### config.mk
export PLATFORM = ihp-sg13g2
export DESIGN_NAME = led_mode_sched
export DESIGN_NICKNAME = d
export VERILOG_FILES = /design/src/rtl/blinky_pkg.sv /design/src/rtl/led_mode_sched_scan.sv /design/src/rtl/led_mode_sched.sv
export SDC_FILE = /design/constraint.sdc
export NUM_CORES = 1
export LEC_CHECK = 0
export ABC_AREA = 1
export ABC_CLOCK_PERIOD_IN_PS = 3300
export BUFFER_PORTS_ARGS = -buffer_cell sg13g2_buf_4
export CAP_MARGIN = 20
export CORE_MARGIN = 20
export CORE_UTILIZATION = 60
export DETAILED_ROUTE_END_ITERATION = 7
export PLACE_DENSITY = 0.87
export REMOVE_ABC_BUFFERS = 1
export SYNTH_ARGS = -nofsm -noshare
export SYNTH_HDL_FRONTEND = slang
export SYNTH_SLANG_ARGS = --single-unit
### constraint.sdc
create_clock -name clk -period 3.3 [get_ports clk]
set_clock_uncertainty 0.1 [all_clocks]
set_input_delay 0.66 -clock clk [delete_from_list [all_inputs] [get_ports clk]]
set_output_delay 0.66 -clock clk [all_outputs]
set_load 0.005 [all_outputs]
### src/rtl/blinky_pkg.sv
// Shared types for the blinky LED path: display modes and scheduler states.
package blinky_pkg;

  localparam int unsigned MODE_NUM = 4;

  typedef enum logic [1:0] {
    COUNT = 2'd0,
    SCAN  = 2'd1,
    BLINK = 2'd2,
    HOLD  = 2'd3
  } mode_t;

  typedef enum logic {
    RUN    = 1'b0,
    SWITCH = 1'b1
  } sched_state_t;

  // Cyclic successor; HOLD wraps back to COUNT.
  function automatic mode_t next_mode(input mode_t m);
    logic [1:0] nxt;
    nxt = 2'(m) + 2'd1;
    return mode_t'(nxt);
  endfunction

endpackage

### src/rtl/led_mode_sched_scan.sv
// Bouncing one-hot position for the SCAN pattern.
module led_scan_gen #(
  parameter int unsigned WIDTH = 8
) (
  input  logic             clk,
  input  logic             rst,
  input  logic             restart,
  input  logic             step,
  output logic [WIDTH-1:0] vec
);

  localparam int unsigned PW = (WIDTH > 1) ? $clog2(WIDTH) : 1;
  localparam logic [PW-1:0] LAST = PW'(WIDTH - 1);

  logic [PW-1:0] pos_q;
  logic          up_q;

  always_ff @(posedge clk) begin
    if (rst || restart) begin
      pos_q <= '0;
      up_q  <= 1'b1;
    end else if (step) begin
      if (up_q) begin
        if (pos_q == LAST) begin
          pos_q <= pos_q - PW'(1);
          up_q  <= 1'b0;
        end else begin
          pos_q <= pos_q + PW'(1);
        end
      end else begin
        if (pos_q == '0) begin
          pos_q <= pos_q + PW'(1);
          up_q  <= 1'b1;
        end else begin
          pos_q <= pos_q - PW'(1);
        end
      end
    end
  end

  always_comb begin
    vec = '0;
    for (int unsigned i = 0; i < WIDTH; i++) begin
      if (PW'(i) == pos_q) vec[i] = 1'b1;
    end
  end

endmodule

### src/rtl/led_mode_sched.sv
// LED pattern scheduler: selects one of four patterns, switching on request or
// after a dwell of ticks, always through a one-cycle blank state.
module led_mode_sched
  import blinky_pkg::*;
#(
  parameter int unsigned WIDTH       = 8,
  parameter int unsigned DWELL_TICKS = 16
) (
  input  logic             clk,
  input  logic             rst,
  input  logic             tick,
  input  logic [WIDTH-1:0] count,
  input  logic             auto_en,
  input  logic             req_valid,
  input  logic [1:0]       req_mode,
  output logic             req_ready,
  output logic [1:0]       mode,
  output logic             mode_changed,
  output logic [WIDTH-1:0] leds
);

  localparam int unsigned DW = (DWELL_TICKS > 1) ? $clog2(DWELL_TICKS) : 1;
  localparam logic [DW-1:0] DWELL_LAST = DW'(DWELL_TICKS - 1);

  sched_state_t     state_q;
  mode_t            mode_q;
  mode_t            pend_q;
  logic [WIDTH-1:0] count_q;
  logic [WIDTH-1:0] capture_q;
  logic [DW-1:0]    dwell_q;
  logic             blink_q;
  logic             mode_changed_q;
  logic [WIDTH-1:0] scan_vec;

  logic accept;
  logic advance;
  logic leave;
  logic step;

  always_comb begin
    accept  = req_valid && (state_q == RUN);
    advance = auto_en && tick && (dwell_q == DWELL_LAST) && (state_q == RUN);
    leave   = accept || advance;
    // A tick coinciding with a switch must not step the pattern.
    step    = tick && (state_q == RUN) && !leave;
  end

  always_ff @(posedge clk) begin
    if (rst) begin
      state_q        <= RUN;
      mode_q         <= COUNT;
      pend_q         <= COUNT;
      count_q        <= '0;
      capture_q      <= '0;
      dwell_q        <= '0;
      blink_q        <= 1'b1;
      mode_changed_q <= 1'b0;
    end else begin
      count_q        <= count;
      mode_changed_q <= 1'b0;
      if (state_q == SWITCH) begin
        state_q        <= RUN;
        mode_q         <= pend_q;
        blink_q        <= 1'b1;
        mode_changed_q <= 1'b1;
      end else if (leave) begin
        state_q   <= SWITCH;
        pend_q    <= accept ? mode_t'(req_mode) : next_mode(mode_q);
        capture_q <= leds;
        dwell_q   <= '0;
      end else begin
        if (auto_en && tick) dwell_q <= dwell_q + DW'(1);
        if (step && mode_q == BLINK) blink_q <= ~blink_q;
      end
    end
  end

  led_scan_gen #(
    .WIDTH(WIDTH)
  ) u_scan (
    .clk    (clk),
    .rst    (rst),
    .restart(state_q == SWITCH),
    .step   (step && (mode_q == SCAN)),
    .vec    (scan_vec)
  );

  // Output select is driven purely by registers, so leds changes only at edges.
  always_comb begin
    leds = '0;
    if (state_q == RUN) begin
      unique case (mode_q)
        COUNT:   leds = count_q;
        SCAN:    leds = scan_vec;
        BLINK:   leds = {WIDTH{blink_q}};
        HOLD:    leds = capture_q;
        default: leds = '0;
      endcase
    end
  end

  assign req_ready    = (state_q == RUN);
  assign mode         = 2'(mode_q);
  assign mode_changed = mode_changed_q;

endmodule
==> results of run 1 <==
==> state kept, by name (all words and copies together) (netlist names) <==
signal,count
blink_q,1
dwell_q,4
pend_q,2
u_scan.up_q,1
mode,2
capture_q,8
state_q,1
mode_changed,1
u_scan.pos_q,3
count_q,8
==> power by group <==
group | switching (W) | internal (W)
logic | 0.0000330 | 0.0000296
registers | 0.00000545 | 0.000521
clock network | 0.0000812 | 0.000100
total | 0.000120 | 0.000651
==> cell type report <==
cell class                      instances  area (sq um)  area share [%]
Timing Repair Buffer                   30           406            11.1
Sequential cell                        31          1520            41.4
Multi-Input combinational cell        149          1240            33.7
Inverter                               23           147            4.00
Clock buffer                            9           131            3.56
Tie cell                               31           225            6.13
Clock inverter                          1          5.44           0.148
==> layer usage <==
layer | track usage, % | vias to the layer above
Metal5 | 0 | -
Metal2 | 16.3 | 540
Metal3 | 9.18 | 25
Metal4 | 0 | 0
Metal1 | - | 782
==> cells by family after synthesis <==
family	after synthesis
flops	31
buf+inv	25
other cells	1
compound gates	23
simple gates	126
==> cell usage after synthesis <==
cell	number	area [sq um]
nand2_1	62	450
dfrbpq_1	31	1520
nor2_1	23	167
inv_1	19	103
nor2b_1	12	109
o21ai_1	12	109
nand3_1	11	99.8
a21oi_1	10	90.7
nand4_1	4	43.5
nor2_2	4	43.5
nor3_1	4	36.3
nand2_2	3	32.7
inv_2	2	14.5
nor2b_2	2	25.4
a21oi_2	1	14.5
buf_1	1	7.26
buf_16	1	45.4
inv_4	1	10.9
inv_8	1	18.1
nor3_2	1	16.3
tiehi	1	7.26
==> path summary, 6_finish.rpt <==
path	startpoint	endpoint	slack [ns]	cells past startpoint
worst min register to register	capture_q[5]	capture_q[5]	0.20	2
worst max-delay path	mode[0]	leds[4]	1.36	7
worst max register to register	state_q	capture_q[3]	1.97	9
worst min-delay path	capture_q[5]	capture_q[5]	0.20	2
==> metrics by stage <==
stage          total power [W]  utilization (%)  hold slack (ns)  cells
2_1_floorplan         0.000564                -            0.167    234
3_3_place_gp          0.000593             78.5            0.183    264
3_5_place_dp          0.000594             78.5            0.190    264
5_1_grt               0.000795             81.5            0.221    274
4_1_cts               0.000774             81.5            0.202    274
6_report              0.000771             81.5            0.199    274
==> tightest hold or removal path, delay by kind of cell, from the launching register on <==
family,cells,cell delay [ns]
flip-flops,1,0.18
AND/OR/NAND/NOR,2,0.09
==> summary.md, run 1 <==
| Metric | Value |
|---|---|
| Yosys cell types | `21` |
| Fin. max-slew vios | `0` |
| Yosys warning count | `1` |
| WL Metal2 | `2690 um` |
| Max Cap Violations | `0` |
| Final Cycle Share | `58.8%` |
| Setup_tns | `0 ns` |
| Number of detailed-route iterations in the first pass | `4` |
| XOR/XNOR Fraction of Synth Area | `0%` |
| Setup Buffers After CTS | `0` |
| First-pass GRT wire length | `8110 um` |
| Final Hold Vio Count | `0` |
| Fmax | `515 MHz` |
| Fillers | `211` |
| HPWL after detailed placement | `3910 um` |
| Initial antenna violation count | `0` |
| Register area share after synthesis | `51.3%` |
| Chip width | `110 um` |
| Worst Path Required | `2.54 ns` |
| Largest delay share family, worst path | `simple AND/OR/NAND/NOR gates` |
| WL final | `4890 um` |
| Final Setup Violations | `0` |
| Finished Cell Area | `3670 sq um` |
| IO buf count | `26` |
| Leak | `68.7 nW` |
| Top layer in use | `Metal4` |
| Pre-CTS worst setup slack | `1.59 ns` |
| GRT Total Usage | `6.13%` |
| Synth Register Bits | `31` |
| Metal3 wire length | `2070 um` |
| CP max FO | `6` |
| CTS root buffer | `buf_4` |
| Io pins | `27` |
| Max VDD drop | `0.00310 V` |
| Post-CTS Hold Buffers | `0` |
| Vias | `1347` |
| Simple-gate portion of the synthesized area | `34.5%` |
| Clk slew on worst S/H paths | `0.03 ns` |
| Largest family of logic cells by synthesized area | `simple AND/OR/NAND/NOR gates` |
| Diodes inserted | `0` |
| Number of global-route vias before repair | `1412` |
| Commonest non-fill, non-tap cell in the layout | `nand2_1` |
| Pins over their fanout limit | `0` |
| Critical path capture point type | `output port` |
| # H-tree levels | `3` |
| Average wire per cell in the routed design | `17.9 um` |
| Routed wl Metal4 | `140 um` |
| Synth Instances | `206` |
| Overflow after GRT | `0` |
| Num CTS Buffers | `9` |
| Pwr Density | `210 nW/um^2` |
| Antenna Nets Post-Route | `0` |
| Layout area overhead | `23.9%` |
| Worst path max stage delay | `0.24 ns` |
| Mean Syn Cell Area | `14.4 sq um` |
| CP max stage cell | `dfrbpq_1` |
| Max clock buf depth | `2` |
| Post-synthesis compound-gate area fraction | `7.23%` |
| Most frequent cells in the layout | `nand2_1, buf_4, dfrbpq_1, tiehi, nor2_1` |
| Final min period | `1.94 ns` |
| Post-Syn Area | `2960 sq um` |
| Crit path buf inv count | `3` |
| Largest net degree at the start of global routing | `9` |
| Final setup margin | `1.36 ns` |
| Die ar. | `12200 sq um` |
| Ratio of cells with drive above 1 in the final layout | `18.2%` |
| Worst Hold Class | `register to register` |
| DRC viols | `0` |
| Crit Path Category | `register to output port` |
| # Taps | `0` |
| Core area | `4500 sq um` |
| Mux share of post-synthesis cell area | `0%` |
| Run status | `completed` |
| Vias per cell | `4.92` |
| Worst-margin pin slew | `0.241 ns` |
| Arrival @ worst endpoint | `1.18 ns` |
| Net count reported at finish | `290` |
| DIE HEIGHT | `110 um` |
| RSZ-0062 raised after global routing | `false` |
| DR iter-0 viols | `52` |
| Clock sinks | `31` |
| CTS tree | `built` |
| Worst Setup Start Kind | `register` |
| Row cnt | `17` |
| Global placement routability congestion | `0.505` |
| Worst slew margin | `90.4%` |
| Initial Util | `65.8%` |
| Post_cts resized | `0` |
| Area after DPL | `3530 sq um` |
| CP cell instances | `inv_1, nor2_2, inv_1, nor2_1, a21oi_1, nor2_1, buf_4` |
| Worst-Skew Late Latency | `0.21 ns` |
Power figures use the tool's default switching activity.
==> run 2, diff against run 1 <==
ABC_CLOCK_PERIOD_IN_PS = 1700   (was 3300)
CORE_UTILIZATION = 51   (was 60)
PLACE_DENSITY = 0.78   (was 0.87)
clock period = 1.7 ns   (was 3.3 ns; I/O delays follow)
==> summary.md, run 2 (synthesis gave the netlist of run 1 again) <==
| Metric | Value |
|---|---|
| Global placement routability congestion | `0.499 (-1.1%)` |
| Worst slew margin | `90.6% (+0.16 points)` |
| CTS tree | `built` |
| Critical Path Stages | `7 (unchanged)` |
| Post-CTS Hold Buffers | `0 (unchanged)` |
| Average wire per cell in the routed design | `17.9 um (about the same)` |
| Fmax | `625 MHz` |
| Die ar. | `13500 sq um (+11%)` |
| Area after DPL | `3530 sq um (unchanged)` |
| Metal4 usage | `0% (unchanged)` |
| Clk slew on worst S/H paths | `0.04 ns (about the same)` |
| R2R Path End | `capture_q[7]` |
| CP max FO | `6 (unchanged)` |
| Layout Cells excl Fill | `275 (+0.36%)` |
| Vias per cell | `5.08 (+3.3%)` |
| Vias | `1396 (+3.6%)` |
| Row cnt | `19 (+2)` |
| RSZ-0062 raised after global routing | `true` |
| Finished Cell Area | `3680 sq um (+0.35%)` |
| Commonest non-fill, non-tap cell in the layout | `nand2_1` |
| Worst-Skew Late Latency | `0.22 ns (about the same)` |
| Largest delay share family, worst path | `simple AND/OR/NAND/NOR gates` |
| Number of global-route vias before repair | `1458 (+3.3%)` |
| Initial antenna violation count | `0 (unchanged)` |
| Final Hold Vio Count | `0 (unchanged)` |
| Final Setup Violations | `0 (unchanged)` |
| Chip width | `116 um (+5.4%)` |
| Global routing usage on Metal3 | `8.67% (-0.51 points)` |
| Reg2Reg Setup Slack | `0.39 ns (-1.58 ns)` |
| Clock sinks | `31 (unchanged)` |
| Largest net degree at the start of global routing | `9 (unchanged)` |
| Num CTS Buffers | `9 (unchanged)` |
| Setup_tns | `0 ns (unchanged)` |
| Metal2 Track Usage GR | `13.3% (-2.9 points)` |
| Total placed cells including tap cells | `264 (unchanged)` |
| Ratio of cells with drive above 1 in the final layout | `18.9% (+0.66 points)` |
| CP max stage cell | `dfrbpq_2` |
| Final min period | `1.60 ns` |
| Worst r2r src | `state_q` |
| WL final | `4910 um (+0.39%)` |
| Crit Path Category | `register to output port` |
| Net count reported at finish | `291 (+0.34%)` |
| GRT Total Usage | `5.36% (-0.77 points)` |
| Worst Setup Start Kind | `register` |
| Pins over their fanout limit | `0 (unchanged)` |
| Hold-critical path depth | `2 (unchanged)` |
| Overflow after GRT | `0 (unchanged)` |
| Layout area overhead | `24.3%` |
| Antenna Nets Post-Route | `0 (unchanged)` |
| Max VDD drop | `0.00663 V (+110%)` |
| Fin Hold WS | `0.176 ns (-0.0227 ns)` |
| Arrival @ worst endpoint | `1.16 ns (-0.02 ns)` |
| Pwr Density | `409 nW/um^2 (+95%)` |
| Worst path max stage delay | `0.23 ns (about the same)` |
| HPWL after detailed placement | `3940 um (+0.70%)` |
| DRC viols | `0 (unchanged)` |
| Most frequent cells in the layout | `nand2_1, buf_4, tiehi, dfrbpq_1, nor2_1` |
| DR iter-0 viols | `50 (-3.8%)` |
| Number of detailed-route iterations in the first pass | `4 (unchanged)` |
| Worst Path Required | `1.26 ns (-1.28 ns)` |
| Run status | `completed` |
| Io pins | `27 (unchanged)` |
| Diodes inserted | `0 (unchanged)` |
| Critical path capture point type | `output port` |
| Cells on worst reg2reg path | `9 (unchanged)` |
| Max Cap Violations | `0 (unchanged)` |
| CP cell instances | `inv_1, nor2_2, inv_1, nor2_1, a21oi_1, nor2_1, buf_4` |
| Worst-margin pin slew | `0.237 ns (-0.00414 ns)` |
| IO buf count | `26 (unchanged)` |
| # H-tree levels | `3 (unchanged)` |
| # Taps | `0 (unchanged)` |
| Leak | `127 nW (+85%)` |
| DIE HEIGHT | `116 um (+5.4%)` |
| Final Cycle Share | `94.2%` |
| First-pass GRT wire length | `8130 um (+0.17%)` |
| Max clock buf depth | `2 (unchanged)` |
| Crit path buf inv count | `3 (unchanged)` |
| Hold_sp | `count[4]` |
| Worst Hold Class | `input port to register` |
| WHS Endpoint | `count_q[4]` |
| Largest regs | `capture_q: 8 flops, count_q: 8 flops, dwell_q: 4 flops` |
| GRT Max-Usage Layer | `Metal2` |
| Util after Layout | `67.6% (-14 points)` |
| Initial Util | `54.4% (-11 points)` |
| CTS root buffer | `buf_4` |
| Core area | `5450 sq um (+21%)` |
| Fin. max-slew vios | `0 (unchanged)` |
-- run 2: cell count changes in the layout (fill, tap and decap cells not counted) --
cell / delta
nor2_1: -1
nor2_2: +1
buf_1: +1
dfrbpq_2: +1
dfrbpq_1: -1
-- run 2: worst register-to-register path: cells and delay by family, from the launching register on --
| family | cells | stage delay, ns |
|---|---|---|
| simple gates | 5 | 0.41 |
| flops | 1 | 0.33 |
| compound gates | 1 | 0.05 |
| buf+inv | 3 | 0.30 |
-- run 2: cell type report --
type                            instances  area (sq um)
Inverter                               23           147
Multi-Input combinational cell        149          1240
Sequential cell                        31          1520
Timing Repair Buffer                   31           414
Fill cell                             287          1760
Tie cell                               31           225
Clock inverter                          1          5.44
Clock buffer                            9           131
-- run 2: worst max path at each step --
stage	start	endpoint	slack [ns]
floorplan	mode[0]	leds[4]	0.54
global placement	mode[0]	leds[4]	0.31
detailed placement	mode[0]	leds[6]	0.30
CTS	mode[0]	leds[4]	0.05
global route	mode[0]	leds[1]	-0.006
finish	mode[0]	leds[6]	0.1
-- run 2: report_power, final --
part	internal, W	total [W]	switching, W
Sequential	0.00101	0.00102	0.0000106
Clock	0.000195	0.000362	0.000167
Combinational	0.0000579	0.000122	0.0000643
Total	0.00126	0.00151	0.000242
-- run 2: through the flow --
stage | setup slack [ns] | total power (W)
floorplan | 0.539 | 0.00109
global placement | 0.312 | 0.00115
detailed placement | 0.297 | 0.00115
CTS | 0.0454 | 0.00151
global route | -0.00571 | 0.00156
finish | 0.0989 | 0.00151
-- run 2: what timing repair did --
action / CTS / global route
resized for setup: 0 / 2
setup buffers: 0 / 1
setup endpoints to repair: 0 / 7
-- run 2: layer usage --
metal	wire length, um	up-vias
Metal1	-	777
Metal2	2610	585
Metal3	2150	34
Metal4	154	0
Metal5	0	-
==> run 3, diff against run 2 <==
ABC_CLOCK_PERIOD_IN_PS = 1800   (was 1700)
CORE_UTILIZATION = 56   (was 51)
PLACE_DENSITY = 0.82   (was 0.78)
REMOVE_ABC_BUFFERS = default   (was 1)
clock period = 1.8 ns   (was 1.7 ns; I/O delays follow)
==> summary.md, run 3 (synthesis gave the netlist of run 1 again) <==
| Metric | Value |
|---|---|
| Critical path capture point type | `output port` |
| Area after DPL | `3530 sq um (unchanged)` |
| RSZ-0062 raised after global routing | `false` |
| DR iter-0 viols | `59 (+18%)` |
| Chip width | `113 um (-3.0%)` |
| Metal3 wire length | `2140 um (-0.28%)` |
| Final setup margin | `0.132 ns (+0.0332 ns)` |
| Largest regs | `capture_q: 8 flops, count_q: 8 flops, dwell_q: 4 flops` |
| Worst path max stage delay | `0.25 ns (+0.02 ns)` |
| Die ar. | `12700 sq um (-5.9%)` |
| Core area | `4930 sq um (-9.5%)` |
| Fmax | `600 MHz` |
| Largest net degree at the start of global routing | `9 (unchanged)` |
| Ratio of cells with drive above 1 in the final layout | `18.0% (-0.92 points)` |
| Pins over their fanout limit | `0 (unchanged)` |
| GRT Total Usage | `6.05% (+0.69 points)` |
| Worst-margin pin slew | `0.247 ns (+0.0107 ns)` |
| Worst Hold Class | `register to register` |
| Worst-Skew Late Latency | `0.21 ns (about the same)` |
| # H-tree levels | `3 (unchanged)` |
| Run status | `completed` |
| Row cnt | `18 (-1)` |
| Vias | `1423 (+1.9%)` |
| Clk slew on worst S/H paths | `0.04 ns (about the same)` |
| Fin. max-slew vios | `0 (unchanged)` |
| Max VDD drop | `0.00401 V (-40%)` |
| IO buf count | `26 (unchanged)` |
| Commonest non-fill, non-tap cell in the layout | `nand2_1` |
| Net count reported at finish | `294 (+1.0%)` |
| Initial Util | `60.1% (+5.7 points)` |
| Fillers | `246 (-14%)` |
| CTS tree | `built` |
| Crit path buf inv count | `3 (unchanged)` |
| Crit Path Category | `register to output port` |
| Final Hold Vio Count | `0 (unchanged)` |
| Num CTS Buffers | `9 (unchanged)` |
| WL Metal2 | `2760 um (+6.0%)` |
| Pwr Density | `383 nW/um^2 (-6.4%)` |
| Diodes inserted | `0 (unchanged)` |
| Post-CTS Hold Buffers | `0 (unchanged)` |
| CP max stage cell | `dfrbpq_1` |
| Leak | `95.2 nW (-25%)` |
| Final Cycle Share | `92.7%` |
| CP cell instances | `inv_1, nor2_2, inv_1, nor2_1, nor3_1, nor2_1, buf_4` |
| Global placement routability congestion | `0.493 (-1.3%)` |
| DRC viols | `0 (unchanged)` |
| Average wire per cell in the routed design | `18.0 um (+0.53%)` |
| Io pins | `27 (unchanged)` |
| Util after Layout | `75.0% (+7.4 points)` |
| CTS root buffer | `buf_4` |
| Largest delay share family, worst path | `simple AND/OR/NAND/NOR gates` |
| Top layer in use | `Metal4` |
| DIE HEIGHT | `113 um (-3.0%)` |
| Setup_tns | `0 ns (unchanged)` |
| Finished Cell Area | `3700 sq um (+0.44%)` |
| Layout area overhead | `24.9%` |
| Setup Buffers After CTS | `0 (unchanged)` |
| Antenna Nets Post-Route | `0 (unchanged)` |
| Worst slew margin | `90.1% (-0.43 points)` |
| Most frequent cells in the layout | `nand2_1, buf_4, dfrbpq_1, tiehi, nor2_1` |
| CP max FO | `6 (unchanged)` |
| Initial antenna violation count | `0 (unchanged)` |
| Number of global-route vias before repair | `1419 (-2.7%)` |
| Number of detailed-route iterations in the first pass | `4 (unchanged)` |
| Routed wl Metal4 | `84 um (-45%)` |
| Worst Path Required | `1.34 ns (+0.08 ns)` |
| Max Cap Violations | `0 (unchanged)` |
| Final min period | `1.67 ns` |
| Arrival @ worst endpoint | `1.21 ns (+0.05 ns)` |
| Max clock buf depth | `2 (unchanged)` |
| HPWL after detailed placement | `4010 um (+1.8%)` |
| Vias per cell | `5.12 (+0.83%)` |
| Final Total Pwr | `0.00142 W (-6.0%)` |
| Pre-CTS worst setup slack | `0.355 ns (+0.0578 ns)` |
| Clock sinks | `31 (unchanged)` |
| Worst Setup Start Kind | `register` |
| Overflow after GRT | `0 (unchanged)` |
| Final Setup Violations | `0 (unchanged)` |
| First-pass GRT wire length | `8400 um (+3.3%)` |
| WL final | `4990 um (+1.6%)` |
| Post_cts resized | `0 (unchanged)` |
| # Taps | `0 (unchanged)` |
run 3: where the power goes:
part,internal (W),switching (W)
Clock,0.000184,0.000150
Sequential,0.000956,0.0000102
Combinational,0.0000552,0.0000618
Total,0.00119,0.000222
run 3: final cells by class:
type                    count  area [sq um]  area share [%]
flip-flops and latches     31          1520            41.0
multi-input cells         149          1240            33.4
repair buffers             34           435            11.8
tie cells                  31           225            6.08
inverters                  23           147            3.97
clock buffers               9           131            3.53
clock inverters             1          5.44           0.147
run 3: worst min-delay path: stages (launching register included):
cell      delay (ns)
dfrbpq_1        0.18
nand2_1         0.04
o21ai_1         0.04
run 3: final timing paths:
check	to	cells after the start	slack (ns)	startpoint
setup reg to reg	capture_q[5]	8	0.48	state_q
hold / removal	pend_q[1]	2	0.19	pend_q[1]
hold reg to reg	pend_q[1]	2	0.19	pend_q[1]
setup / recovery	leds[0]	7	0.13	mode[0]
run 3: layer usage:
layer | up-vias | global-route usage, %
Metal1 | 792 | -
Metal2 | 607 | 15.9
Metal3 | 24 | 9.20
Metal4 | 0 | 0
Metal5 | - | 0
run 3: stage by stage:
| stage | instances | hold WS, ns |
|---|---|---|
| floorplan | 236 | 0.167 |
| global placement | 264 | 0.182 |
| detailed placement | 264 | 0.183 |
| CTS | 274 | 0.190 |
| global route | 278 | 0.175 |
| finish | 278 | 0.193 |
